[src/rtl/vga_capture.sv]
// vga_capture: receive side of the VGA path. Registers the incoming 3-bit RGB stream
// and its active-low syncs on the pixel clock, measures line and frame lengths against
// the expected timing and, once two consecutive clean frames have been seen, writes a
// 256x240 subsampled frame into a 64K x 3 frame buffer. The write address uses the
// same {y[8:1], x[7:0]} layout the display side reads, so a captured frame replays as is.
//
// Ports
//   clk          pixel clock, all logic on the rising edge
//   reset_n      asynchronous active-low reset
//   h_sync       horizontal sync, active low
//   v_sync       vertical sync, active low
//   rgb[2:0]     pixel data
//   wr_en        frame-buffer write strobe, one cycle per written pixel
//   wr_addr[15:0] write address {y[8:1], x[7:0]}
//   wr_data[2:0] captured pixel
//   locked       timing verified, capture active
//   frame_start  one-cycle pulse per captured frame
//   sync_err     one-cycle pulse when lock is lost

module vga_capture #(
  parameter int unsigned H_TOTAL  = 800,
  parameter int unsigned H_SYNC   = 96,
  parameter int unsigned H_BACK   = 48,
  parameter int unsigned V_TOTAL  = 525,
  parameter int unsigned V_SYNC   = 2,
  parameter int unsigned V_BACK   = 33,
  parameter int unsigned V_ACTIVE = 480
) (
  input  logic        clk,
  input  logic        reset_n,
  input  logic        h_sync,
  input  logic        v_sync,
  input  logic [2:0]  rgb,
  output logic        wr_en,
  output logic [15:0] wr_addr,
  output logic [2:0]  wr_data,
  output logic        locked,
  output logic        frame_start,
  output logic        sync_err
);

  localparam logic [9:0]  HTot   = 10'(H_TOTAL);
  localparam logic [10:0] HTotW  = 11'(H_TOTAL);
  localparam logic [9:0]  VTot   = 10'(V_TOTAL);
  localparam logic [10:0] VTotW  = 11'(V_TOTAL);
  localparam logic [9:0]  XOff   = 10'(H_SYNC + H_BACK);
  localparam logic [9:0]  YOff   = 10'(V_SYNC + V_BACK);
  localparam logic [9:0]  YAct   = 10'(V_ACTIVE);
  localparam logic [9:0]  CntMax = 10'd1023;

  typedef enum logic [1:0] {
    StSearch,
    StMeasure,
    StLocked
  } state_e;

  // Input stage and previous-value registers for edge detection
  logic       h_sync_r, v_sync_r;
  logic       h_sync_p, v_sync_p;
  logic [2:0] rgb_r;

  // Position counters
  logic [9:0] h_cnt_q, h_cnt_d;
  logic [9:0] v_cnt_q, v_cnt_d;

  // Control state
  state_e state_q;
  logic   hseen_q;

  // Decoded per-cycle conditions
  logic       hfall, vfall;
  logic       line_bad, frame_bad;
  logic [9:0] x, y;
  logic       in_window;

  // Sync registers reset low so the first post-reset sample can only look like a
  // rising edge, never a spurious falling one.
  always_ff @(posedge clk or negedge reset_n) begin
    if (!reset_n) begin
      h_sync_r <= 1'b0;
      v_sync_r <= 1'b0;
      h_sync_p <= 1'b0;
      v_sync_p <= 1'b0;
      rgb_r    <= 3'd0;
    end else begin
      h_sync_r <= h_sync;
      v_sync_r <= v_sync;
      h_sync_p <= h_sync_r;
      v_sync_p <= v_sync_r;
      rgb_r    <= rgb;
    end
  end

  always_comb begin
    hfall = h_sync_p & ~h_sync_r;
    vfall = v_sync_p & ~v_sync_r;
  end

  // h_cnt reads 0 the cycle after hfall, so a correct line shows h_cnt == H_TOTAL-1
  // on the next hfall. Both counters saturate so a dead input cannot wrap into a
  // plausible count.
  always_comb begin
    h_cnt_d = h_cnt_q;
    if (hfall) begin
      h_cnt_d = 10'd0;
    end else if (h_cnt_q != CntMax) begin
      h_cnt_d = h_cnt_q + 10'd1;
    end

    v_cnt_d = v_cnt_q;
    if (vfall) begin
      v_cnt_d = 10'd0;
    end else if (hfall && (v_cnt_q != CntMax)) begin
      v_cnt_d = v_cnt_q + 10'd1;
    end
  end

  always_ff @(posedge clk or negedge reset_n) begin
    if (!reset_n) begin
      h_cnt_q <= 10'd0;
      v_cnt_q <= 10'd0;
    end else begin
      h_cnt_q <= h_cnt_d;
      v_cnt_q <= v_cnt_d;
    end
  end

  // Length checks are done in 11 bits so a saturated counter plus one cannot alias.
  always_comb begin
    line_bad  = (hfall && hseen_q && (({1'b0, h_cnt_q} + 11'd1) != HTotW)) ||
                (h_cnt_q == HTot);
    frame_bad = (vfall && (({1'b0, v_cnt_q} + 11'd1) != VTotW)) ||
                (v_cnt_q == VTot);
  end

  // Unsigned wrap puts blanking positions far above the active limits.
  always_comb begin
    x         = h_cnt_q - XOff;
    y         = v_cnt_q - YOff;
    in_window = (x < 10'd256) && (y < YAct) && !y[0];
  end

  always_ff @(posedge clk or negedge reset_n) begin
    if (!reset_n) begin
      state_q     <= StSearch;
      hseen_q     <= 1'b0;
      wr_en       <= 1'b0;
      wr_addr     <= 16'd0;
      wr_data     <= 3'd0;
      locked      <= 1'b0;
      frame_start <= 1'b0;
      sync_err    <= 1'b0;
    end else begin
      wr_en       <= 1'b0;
      frame_start <= 1'b0;
      sync_err    <= 1'b0;

      if (hfall) begin
        hseen_q <= 1'b1;
      end

      case (state_q)
        StSearch: begin
          if (vfall && hseen_q) begin
            state_q <= StMeasure;
          end
        end

        StMeasure: begin
          if (line_bad) begin
            state_q <= StSearch;
            hseen_q <= 1'b0;
          end else if (vfall && !frame_bad) begin
            state_q     <= StLocked;
            locked      <= 1'b1;
            frame_start <= 1'b1;
          end
          // vfall with a bad frame length: stay here, the counters have already
          // restarted the measurement.
        end

        StLocked: begin
          if (line_bad || frame_bad) begin
            state_q  <= StSearch;
            hseen_q  <= 1'b0;
            locked   <= 1'b0;
            sync_err <= 1'b1;
          end else begin
            if (vfall) begin
              frame_start <= 1'b1;
            end
            if (in_window) begin
              wr_en   <= 1'b1;
              wr_addr <= {y[8:1], x[7:0]};
              wr_data <= rgb_r;
            end
          end
        end

        default: begin
          state_q <= StSearch;
          hseen_q <= 1'b0;
          locked  <= 1'b0;
        end
      endcase
    end
  end

endmodule

[config.mk]
export PLATFORM = ihp-sg13g2
export DESIGN_NAME = vga_capture
export DESIGN_NICKNAME = d
export VERILOG_FILES = /design/src/rtl/vga_capture.sv
export SDC_FILE = /design/constraint.sdc
export NUM_CORES = 1
export LEC_CHECK = 0
export ABC_AREA = 1
export BUFFER_PORTS_ARGS = -buffer_cell sg13g2_buf_2
export CORE_ASPECT_RATIO = 0.5
export CORE_MARGIN = 22
export CORE_UTILIZATION = 40
export CTS_BUF_LIST = sg13g2_buf_8
export DETAILED_ROUTE_END_ITERATION = 10
export PLACE_DENSITY = 0.56
export SLEW_MARGIN = 20
export SYNTH_ARGS = -nofsm -noshare
export SYNTH_HDL_FRONTEND = slang
export SYNTH_SLANG_ARGS = --single-unit
[constraint.sdc]
create_clock -name clk -period 2.3 [get_ports clk]
set_clock_uncertainty 0.05 [all_clocks]
set_input_delay 0 -clock clk [delete_from_list [all_inputs] [get_ports clk]]
set_output_delay 0 -clock clk [all_outputs]
set_load 0.05 [all_outputs]
==> results.py, run 1 <==
metrics = {
    "cts": {
        "cts_buffers": 9,
        "cts_setup_buffers": 0,
        "cts_tree": "built",
        "clockBufferDepth": 2,
        "h-tree-depth": 3,
        "clock_tree.root_cell": "buf_8",
        "clock_latency_ns": 0.18,
        "cts_resized": 0,
        "clk_pin_slew_ns": 0.03,
        "cts.sinks": 53,
    },
    "global_route": {
        "grt_max_degree": 9,
        "grt_pass1_vias": 2145,
        "grt_usage_pct": 4.705,
        "grt-ovfl-total": 0,
        "grt_first_pass_wirelength_mm": 12.87,
        "grt_antenna_before_repair": 0,
    },
    "synth": {
        "netlist_area_um2": 4799,
        "yosysSeqAreaShare_pct": 54.10,
        "ys_types": 27,
        "synth_fp_nets": 304,
        "avgSynthCellArea_um2": 16.16,
        "synth_seq_cells": 53,
        "synthCells": 297,
        "synthFlopType": "dfrbpq_1",
        "yosys_warnings": 1,
    },
    "floorplan": {
        "die_width_um": 198.9,
        "core-area_um2": 11680,
        "taps": 0,
        "die-area_um2": 24160,
        "ios": 30,
        "dieHeight_um": 121.5,
        "rows": 20,
        "initial_core_util_pct": 41.07,
    },
    "setup_path": {
        "regToRegStartpoint": "v_cnt_q[0]",
        "r2r_slack_ns": 0.25,
        "end_kind": "flop",
        "crit_fanout": 8,
        "reg2reg_depth": 14,
        "start_kind": "flop",
        "cp.arrival_ns": 2.06,
        "rr_endpoint": "wr_addr[15]",
        "critPathRequiredTime_ns": 2.31,
        "critPathKind": "reg2reg",
    },
    "sta": {
        "fin_hold_ws_ns": 0.009741,
        "period_share_pct": 89.11,
        "tightest_slew_ns": 0.3328,
        "drv_slew": 0,
        "drv_fanout": 0,
        "max_freq_mhz": 487.9,
        "tns_ns": 0,
        "grt_setup_unrepaired": "no",
        "setup_ws_ns": 0.2505,
        "setup_violations": 0,
        "max_slew_margin_pct": 86.73,
        "min_period_ns": 2.050,
        "finalHoldViolations": 0,
    },
    "route": {
        "via_per_inst": 5.721,
        "ant_nets": 0,
        "drt-pass1-iter-count": 4,
        "finalWirelength_mm": 7.865,
        "vias": 2008,
        "drtIter0Drc": 84,
        "drt-wirelength-per-cell_um": 22.41,
        "drc_errors": 0,
    },
    "placement": {
        "dp_hpwl_mm": 6.181,
        "place_ws_ns": 0.2537,
        "io_buffers": 29,
        "gp_congestion": 0.4751,
    },
    "cells_and_area": {
        "drive_gt1_share_pct": 22.22,
        "syn_to_final_growth_pct": 11.53,
        "fin_nets": 357,
        "diodes": 0,
        "final_core_util_pct": 45.81,
    },
    "pwr": {
        "p_per_area_nw_per_um2": 384.0,
        "vdd_drop_max_mv": 2.390,
        "p_leak_uw": 0.4197,
    },
    "min_path": {
        "hp-class": "in2async",
    },
    "status": {
        "status": "completed",
    },
    "run": {
        "maxCapViolCount": 0,
    },
}
worst max path at each step:
| stage | startpoint | slack, ns | cells past startpoint | end |
|---|---|---|---|---|
| after floorplan | v_cnt_q[0] | 0.64 | 14 | wr_addr[14] |
| after global placement | v_cnt_q[0] | 0.33 | 14 | wr_addr[15] |
| after detailed placement | v_cnt_q[0] | 0.25 | 14 | wr_addr[15] |
| after CTS | v_cnt_q[0] | 0.24 | 14 | wr_addr[15] |
| after global routing | v_cnt_q[0] | 0.05 | 14 | wr_addr[15] |
| final | v_cnt_q[0] | 0.25 | 14 | wr_addr[15] |
report_power, final:
group	total [uW]	internal [uW]	switching (uW)
clock network	515	292	222
registers	1360	1330	37.8
logic	177	63.0	114
total	2060	1680	374
registers in the layout, indices dropped and copies added, names as in the netlist, 2 cells and up:
name,flops
wr_data,3
rgb_r,3
state_q,2
h_cnt_q,10
wr_addr,16
v_cnt_q,10
cells in the final DEF (no fill, tap or decap), drive strengths merged, types with 2 or more instances in the layout:
cell type / synthesis / layout
nand2: 99 / 99
dfrbpq: 53 / 53
buf: 4 / 50
inv: 29 / 32
nor2: 28 / 28
a21oi: 17 / 17
nand3: 12 / 12
o21ai: 11 / 11
xnor2: 8 / 8
nand4: 7 / 7
nor3: 7 / 7
nand2b: 6 / 6
dlygate4sd3: 0 / 5
a221oi: 4 / 4
nor2b: 4 / 4
nor4: 2 / 2
and3: 2 / 2
xor2: 2 / 2
layer usage:
layer	share of wire [%]	GRT usage, %	vias to the layer above	routed length (um)
Metal1	-	-	1109	-
Metal3	44	7.760	15	3485
Metal5	0	0	-	0
Metal4	1.1	0	0	83
Metal2	55	11.56	884	4296
cells by family (layout without fill, tap and decap cells):
kind of cell              count (synthesis)  in the layout  share of synthesized area (%)
xor gates and xnor gates                 10             10                          3.025
buffers and inverters                    33             87                          5.558
DFF                                      53             53                          54.10
AOI/OAI and AO/OA                        33             33                          6.729
and+or+nand+nor                         168            168                          30.59
area by class of cell:
cell class              count  area, um^2
clock buffers               9       212.3
flip-flops and latches     53        2596
clock inverters             3       16.33
multi-input cells         211        1936
inverters                  29       159.7
fillers                   711        6332
repair buffers             46       431.8
critical path, cell delays in order (launching register included):
cell and delay [ns]:
dfrbpq_1 0.26, nand2_2 0.10, nor2_2 0.10, nand4_1 0.30, nor3_2 0.19, nand2_1 0.10
nand2_1 0.06, nor2_2 0.04, nor2_1 0.07, nor2b_2 0.05, nand4_1 0.06, buf_1 0.16
buf_1 0.24, nand2_1 0.09, nand2_1 0.05
through the flow:
stage               power (uW)  std cells  area [um^2]
floorplan                 1490        297         4799
global placement          1543        334         5042
detailed placement        1547        334         5042
CTS                       2071        351         5352
global route              2129        351         5352
finish                    2055        351         5352
Yosys cell counts (3+ instances only):
cell type	number	area [um^2]
dfrbpq_1	53	2596
nand2_1	67	486.3
a221oi_1	4	58.06
nand3_1	12	108.9
nor2b_1	3	27.22
nand2b_1	5	45.36
nand4_1	7	76.20
o21ai_1	11	99.79
nor3_1	5	45.36
nor2_1	25	181.4
nand2_2	32	348.4
a21oi_1	17	154.2
nor2_2	3	32.66
xnor2_1	8	116.1
inv_1	28	152.4
repair_timing:
action / 4_1_cts / 5_1_grt
hold endpoints to repair: 5 / 0
hold buffers: 5 / 0
endpoints found under the setup margin: 0 / 0
No activity file was read; power rests on OpenSTA's default activity.
==> inputs of run 2 (changes only) <==
Settings changed: CTS_BUF_LIST sg13g2_buf_8 to sg13g2_buf_2, SETUP_SLACK_MARGIN from default to 0.02.
==> results.py, run 2 (synthesis results as in run 1) <==
metrics = {
    "pwr": {
        "vdd_drop_max_mv": 2.915,
        "p_per_area_nw_per_um2": 343.0,
        "p_leak_uw": 0.4214,
    },
    "floorplan": {
        "die_width_um": 198.9,
        "die-area_um2": 24160,
        "initial_core_util_pct": 41.07,
        "rows": 20,
        "dieHeight_um": 121.5,
        "ios": 30,
        "taps": 0,
        "core-area_um2": 11680,
    },
    "setup_path": {
        "cp.arrival_ns": 2.18,
        "start_kind": "flop",
        "crit_fanout": 8,
        "critPathRequiredTime_ns": 2.41,
        "critPathKind": "reg2reg",
        "crit_chain": "nand2_2, nor2_2, nand4_1, nor3_2, nand2_1, nand2_1, nor2_2, nor2_1, nor2b_2, nand4_1, buf_1, buf_1, nand2_1, nand2_1",
        "cp_slowest_cell": "nand4_1",
        "cpPeakStageDelay_ns": 0.30,
        "cpMostUsedCell": "nand2_1",
        "end_kind": "flop",
    },
    "cells_and_area": {
        "regArea_um2": 2596,
        "layout_commonest_cell": "nand2_1",
        "drive_gt1_share_pct": 22.16,
        "multi_input_area_um2": 1936,
        "largest_reg_flops": 16,
        "syn_to_final_growth_pct": 9.149,
        "fin_area_um2": 5238,
        "regMostFlops": "wr_addr",
        "fillers": 723,
        "diodes": 0,
        "mostFrequentLayoutCells": "67 x nand2_1, 53 x dfrbpq_1, 38 x buf_2, 32 x nand2_2, 31 x inv_1",
        "fin_nets": 358,
        "largestRegisters": "wr_addr (16), h_cnt_q (10), v_cnt_q (10)",
    },
    "cts": {
        "clk_pin_slew_ns": 0.08,
        "clockBufferDepth": 2,
        "cts.sinks": 53,
        "clock_latency_ns": 0.27,
        "clock_tree.root_cell": "buf_2",
        "cts_tree": "built",
        "cts_buffers": 9,
        "h-tree-depth": 3,
    },
    "sta": {
        "period_share_pct": 90.18,
        "finalHoldViolations": 0,
        "tightest_slew_ns": 0.3318,
        "max_slew_margin_pct": 86.77,
        "drv_fanout": 0,
        "setup_violations": 0,
        "grt_setup_unrepaired": "no",
        "min_period_ns": 2.074,
        "drv_slew": 0,
        "tns_ns": 0,
        "max_freq_mhz": 482.1,
    },
    "route": {
        "finalWirelength_mm": 7.783,
        "drc_errors": 0,
        "drt-pass1-iter-count": 4,
        "via_per_inst": 5.710,
        "drt-wirelength-per-cell_um": 22.11,
        "drtIter0Drc": 95,
        "vias": 2010,
        "ant_nets": 0,
    },
    "min_path": {
        "hp-class": "in2reg",
    },
    "global_route": {
        "grt_pass1_vias": 2143,
        "grt_first_pass_wirelength_mm": 12.77,
        "grt_max_degree": 9,
        "grt_usage_pct": 4.656,
        "grt_antenna_before_repair": 0,
        "grt-ovfl-total": 0,
    },
    "placement": {
        "io_buffers": 29,
        "dp_hpwl_mm": 6.181,
        "gp_congestion": 0.4751,
        "dpl-instance-area_um2": 5042,
    },
    "run": {
        "maxCapViolCount": 0,
    },
    "status": {
        "status": "completed",
    },
}
-- run 2: layer usage --
layer   global-route usage (%)  share of wire, %  wire length [um]  up-vias
Metal3                   7.559                44              3419       26
Metal1                       -                 -                 -     1104
Metal5                       0                 0                 0        -
Metal4                       0               1.7               134        0
Metal2                   11.60                54              4229      880
-- run 2: report_power, final --
group / internal [uW] / switching (uW)
clock network: 81.8 / 189
logic: 63.9 / 114
registers: 1310 / 37.7
total: 1460 / 341
-- run 2: path summary, 6_finish.rpt --
| kind | startpoint | end | slack [ns] | cells after the start |
|---|---|---|---|---|
| worst min-delay path | v_sync | v_sync_r | 0.13 | 2 |
| min in group asynchronous | reset_n | wr_addr[9] | 0.27 | 2 |
| worst max register to register | v_cnt_q[0] | wr_addr[15] | 0.23 | 14 |
| worst min register to register | h_sync_r | h_sync_p | 0.17 | 0 |
| max in group asynchronous | reset_n | wr_addr[3] | 1.21 | 5 |
| worst max-delay path | v_cnt_q[0] | wr_addr[15] | 0.23 | 14 |
-- run 2: area by class of cell --
cell class	instances	share of cell area [%]
Multi-Input combinational cell	211	36.96
Inverter	29	3.048
Clock buffer	9	1.559
Timing Repair Buffer	47	8.556
Sequential cell	53	49.57
Clock inverter	3	0.3117
-- run 2: what timing repair did --
item | CTS | global route
gates resized for setup | 0 | 0
hold endpoints to repair | 10 | 0
hold buffers | 6 | 0
setup buffers | 0 | 0
-- run 2: critical path, delay by kind of cell, from the launching register on --
kind                   cells  cell delay (ns)
buffers and inverters      2             0.40
flip-flops                 1             0.28
AND/OR/NAND/NOR           12             1.22
-- run 2: metrics by stage --
step	setup WS, ns	hold WS, ns	util (%)	std cells	total power [uW]
final	0.2258	0.1263	44.83	352	1797
after global routing	0.03007	0.07709	44.83	352	1866
after detailed placement	0.2537	0.04120	43.15	334	1547
after floorplan	0.6442	-0.01777	-	297	1490
after global placement	0.3264	0.04079	43.15	334	1543
after CTS	0.2230	0.1024	44.83	352	1812
==> inputs of run 3 (changes only) <==
Clock period 2.3 ns to 2.35 ns, I/O delays scaled along.
==> results.py, run 3 (synthesis results as in run 1) <==
metrics = {
    "cts": {
        "cts_tree": "built",
        "clock_latency_ns": 0.27,
        "cts.sinks": 53,
        "clock_tree.root_cell": "buf_2",
        "cts_setup_buffers": 0,
        "clk_pin_slew_ns": 0.08,
        "cts_buffers": 9,
        "clockBufferDepth": 2,
        "h-tree-depth": 3,
    },
    "route": {
        "top_layer": "Metal4",
        "drt-wirelength-per-cell_um": 22.28,
        "finalWirelength_mm": 7.843,
        "dr_wl_metal4_um": 57,
        "drc_errors": 0,
        "wl_metal2_mm": 4.292,
        "vias": 2033,
        "ant_nets": 0,
        "drt-pass1-iter-count": 4,
        "wl_metal3_mm": 3.493,
        "drtIter0Drc": 87,
        "via_per_inst": 5.776,
    },
    "cells_and_area": {
        "final_cells": 352,
        "diodes": 0,
        "fin_nets": 358,
        "drive_gt1_share_pct": 22.16,
        "largestRegisters": "wr_addr (16), h_cnt_q (10), v_cnt_q (10)",
        "mostFrequentLayoutCells": "67 x nand2_1, 53 x dfrbpq_1, 38 x buf_2, 32 x nand2_2, 31 x inv_1",
        "syn_to_final_growth_pct": 9.149,
        "fin_area_um2": 5238,
        "fillers": 731,
        "regMostFlops": "wr_addr",
        "layout_commonest_cell": "nand2_1",
        "largest_reg_flops": 16,
        "final_core_util_pct": 44.83,
    },
    "sta": {
        "period_share_pct": 87.41,
        "grt_setup_unrepaired": "no",
        "max_freq_mhz": 486.8,
        "finalHoldViolations": 0,
        "setup_violations": 0,
        "drv_fanout": 0,
        "min_period_ns": 2.054,
        "tightest_slew_ns": 0.3139,
        "max_slew_margin_pct": 87.48,
        "tns_ns": 0,
        "drv_slew": 0,
    },
    "floorplan": {
        "rows": 20,
        "ios": 30,
        "die_width_um": 198.9,
        "taps": 0,
        "core-area_um2": 11680,
        "die-area_um2": 24160,
        "initial_core_util_pct": 41.07,
        "dieHeight_um": 121.5,
    },
    "global_route": {
        "grt_first_pass_wirelength_mm": 12.76,
        "grt-ovfl-total": 0,
        "grt_antenna_before_repair": 0,
        "grt_max_degree": 9,
        "grt_usage_pct": 4.619,
        "grt_pass1_vias": 2135,
    },
    "setup_path": {
        "critPathRequiredTime_ns": 2.47,
        "cp.arrival_ns": 2.17,
        "end_kind": "flop",
        "start_kind": "flop",
        "crit_fanout": 8,
        "critPathKind": "reg2reg",
    },
    "min_path": {
        "hp-class": "in2reg",
    },
    "status": {
        "status": "completed",
    },
    "pwr": {
        "p_leak_uw": 0.4175,
        "vdd_drop_max_mv": 3.655,
        "p_per_area_nw_per_um2": 336.3,
    },
    "placement": {
        "dpl-instance-area_um2": 5042,
        "io_buffers": 29,
        "dp_hpwl_mm": 6.056,
        "place_inst": 334,
        "gp_congestion": 0.4747,
    },
    "run": {
        "maxCapViolCount": 0,
    },
}
## run 3: cell counts in the layout (fill, tap and decap cells not counted)
No cell type changed its count.
## run 3: area by class of cell
type | count | area (um^2) | area share, %
clock buffers | 9 | 81.65 | 1.559
clock inverters | 3 | 16.33 | 0.3117
inverters | 29 | 159.7 | 3.048
multi-input cells | 211 | 1936 | 36.96
flip-flops and latches | 53 | 2596 | 49.57
repair buffers | 47 | 448.2 | 8.556
## run 3: path summary, 6_finish.rpt
path                            start  slack (ns)  depth (start not counted)     endpoint
setup reg to reg           v_cnt_q[0]        0.30                         14  wr_addr[15]
hold / removal                 v_sync        0.13                          2     v_sync_r
setup / recovery           v_cnt_q[0]        0.30                         14  wr_addr[15]
hold reg to reg              h_sync_r        0.17                          0     h_sync_p
max in group asynchronous     reset_n        1.24                          5   wr_addr[3]
min in group asynchronous     reset_n        0.27                          2   v_cnt_q[9]
## run 3: stage by stage
stage / setup slack, ns / total power [uW] / hold slack, ns
final: 0.2958 / 1761 / 0.1312
after global routing: 0.07377 / 1826 / 0.09019
after CTS: 0.2842 / 1773 / 0.1204
after detailed placement: 0.2969 / 1511 / 0.04120
after global placement: 0.4143 / 1509 / 0.04092
after floorplan: 0.6942 / 1458 / -0.01777
## run 3: worst max-delay path: stages, from the launching register on
cell and delay (ns):
dfrbpq_1 0.29, nand2_2 0.10, nor2_2 0.11, nand4_1 0.29, xnor2_1 0.18, nor2_2 0.07, nand2_2 0.05, nor2_2 0.06
nor2_1 0.05, nor2b_2 0.06, nand4_1 0.16, buf_1 0.17, buf_1 0.21, nand2_1 0.07, nand2_1 0.05
## run 3: layer usage
metal | vias up | global-route usage (%)
Metal5 | - | 0
Metal4 | 0 | 0
Metal3 | 15 | 7.372
Metal2 | 911 | 11.68
Metal1 | 1107 | -
## run 3: repair_timing
| item | CTS | global route |
|---|---|---|
| hold endpoints to repair | 10 | 0 |
| resized for setup | 0 | 0 |
| endpoints found under the setup margin | 0 | 0 |
| hold buffers | 6 | 0 |
## run 3: where the power goes
part           internal [uW]  switching, uW  total [uW]
clock network           80.2            190         271
logic                   62.5            109         172
registers               1280           37.5        1320
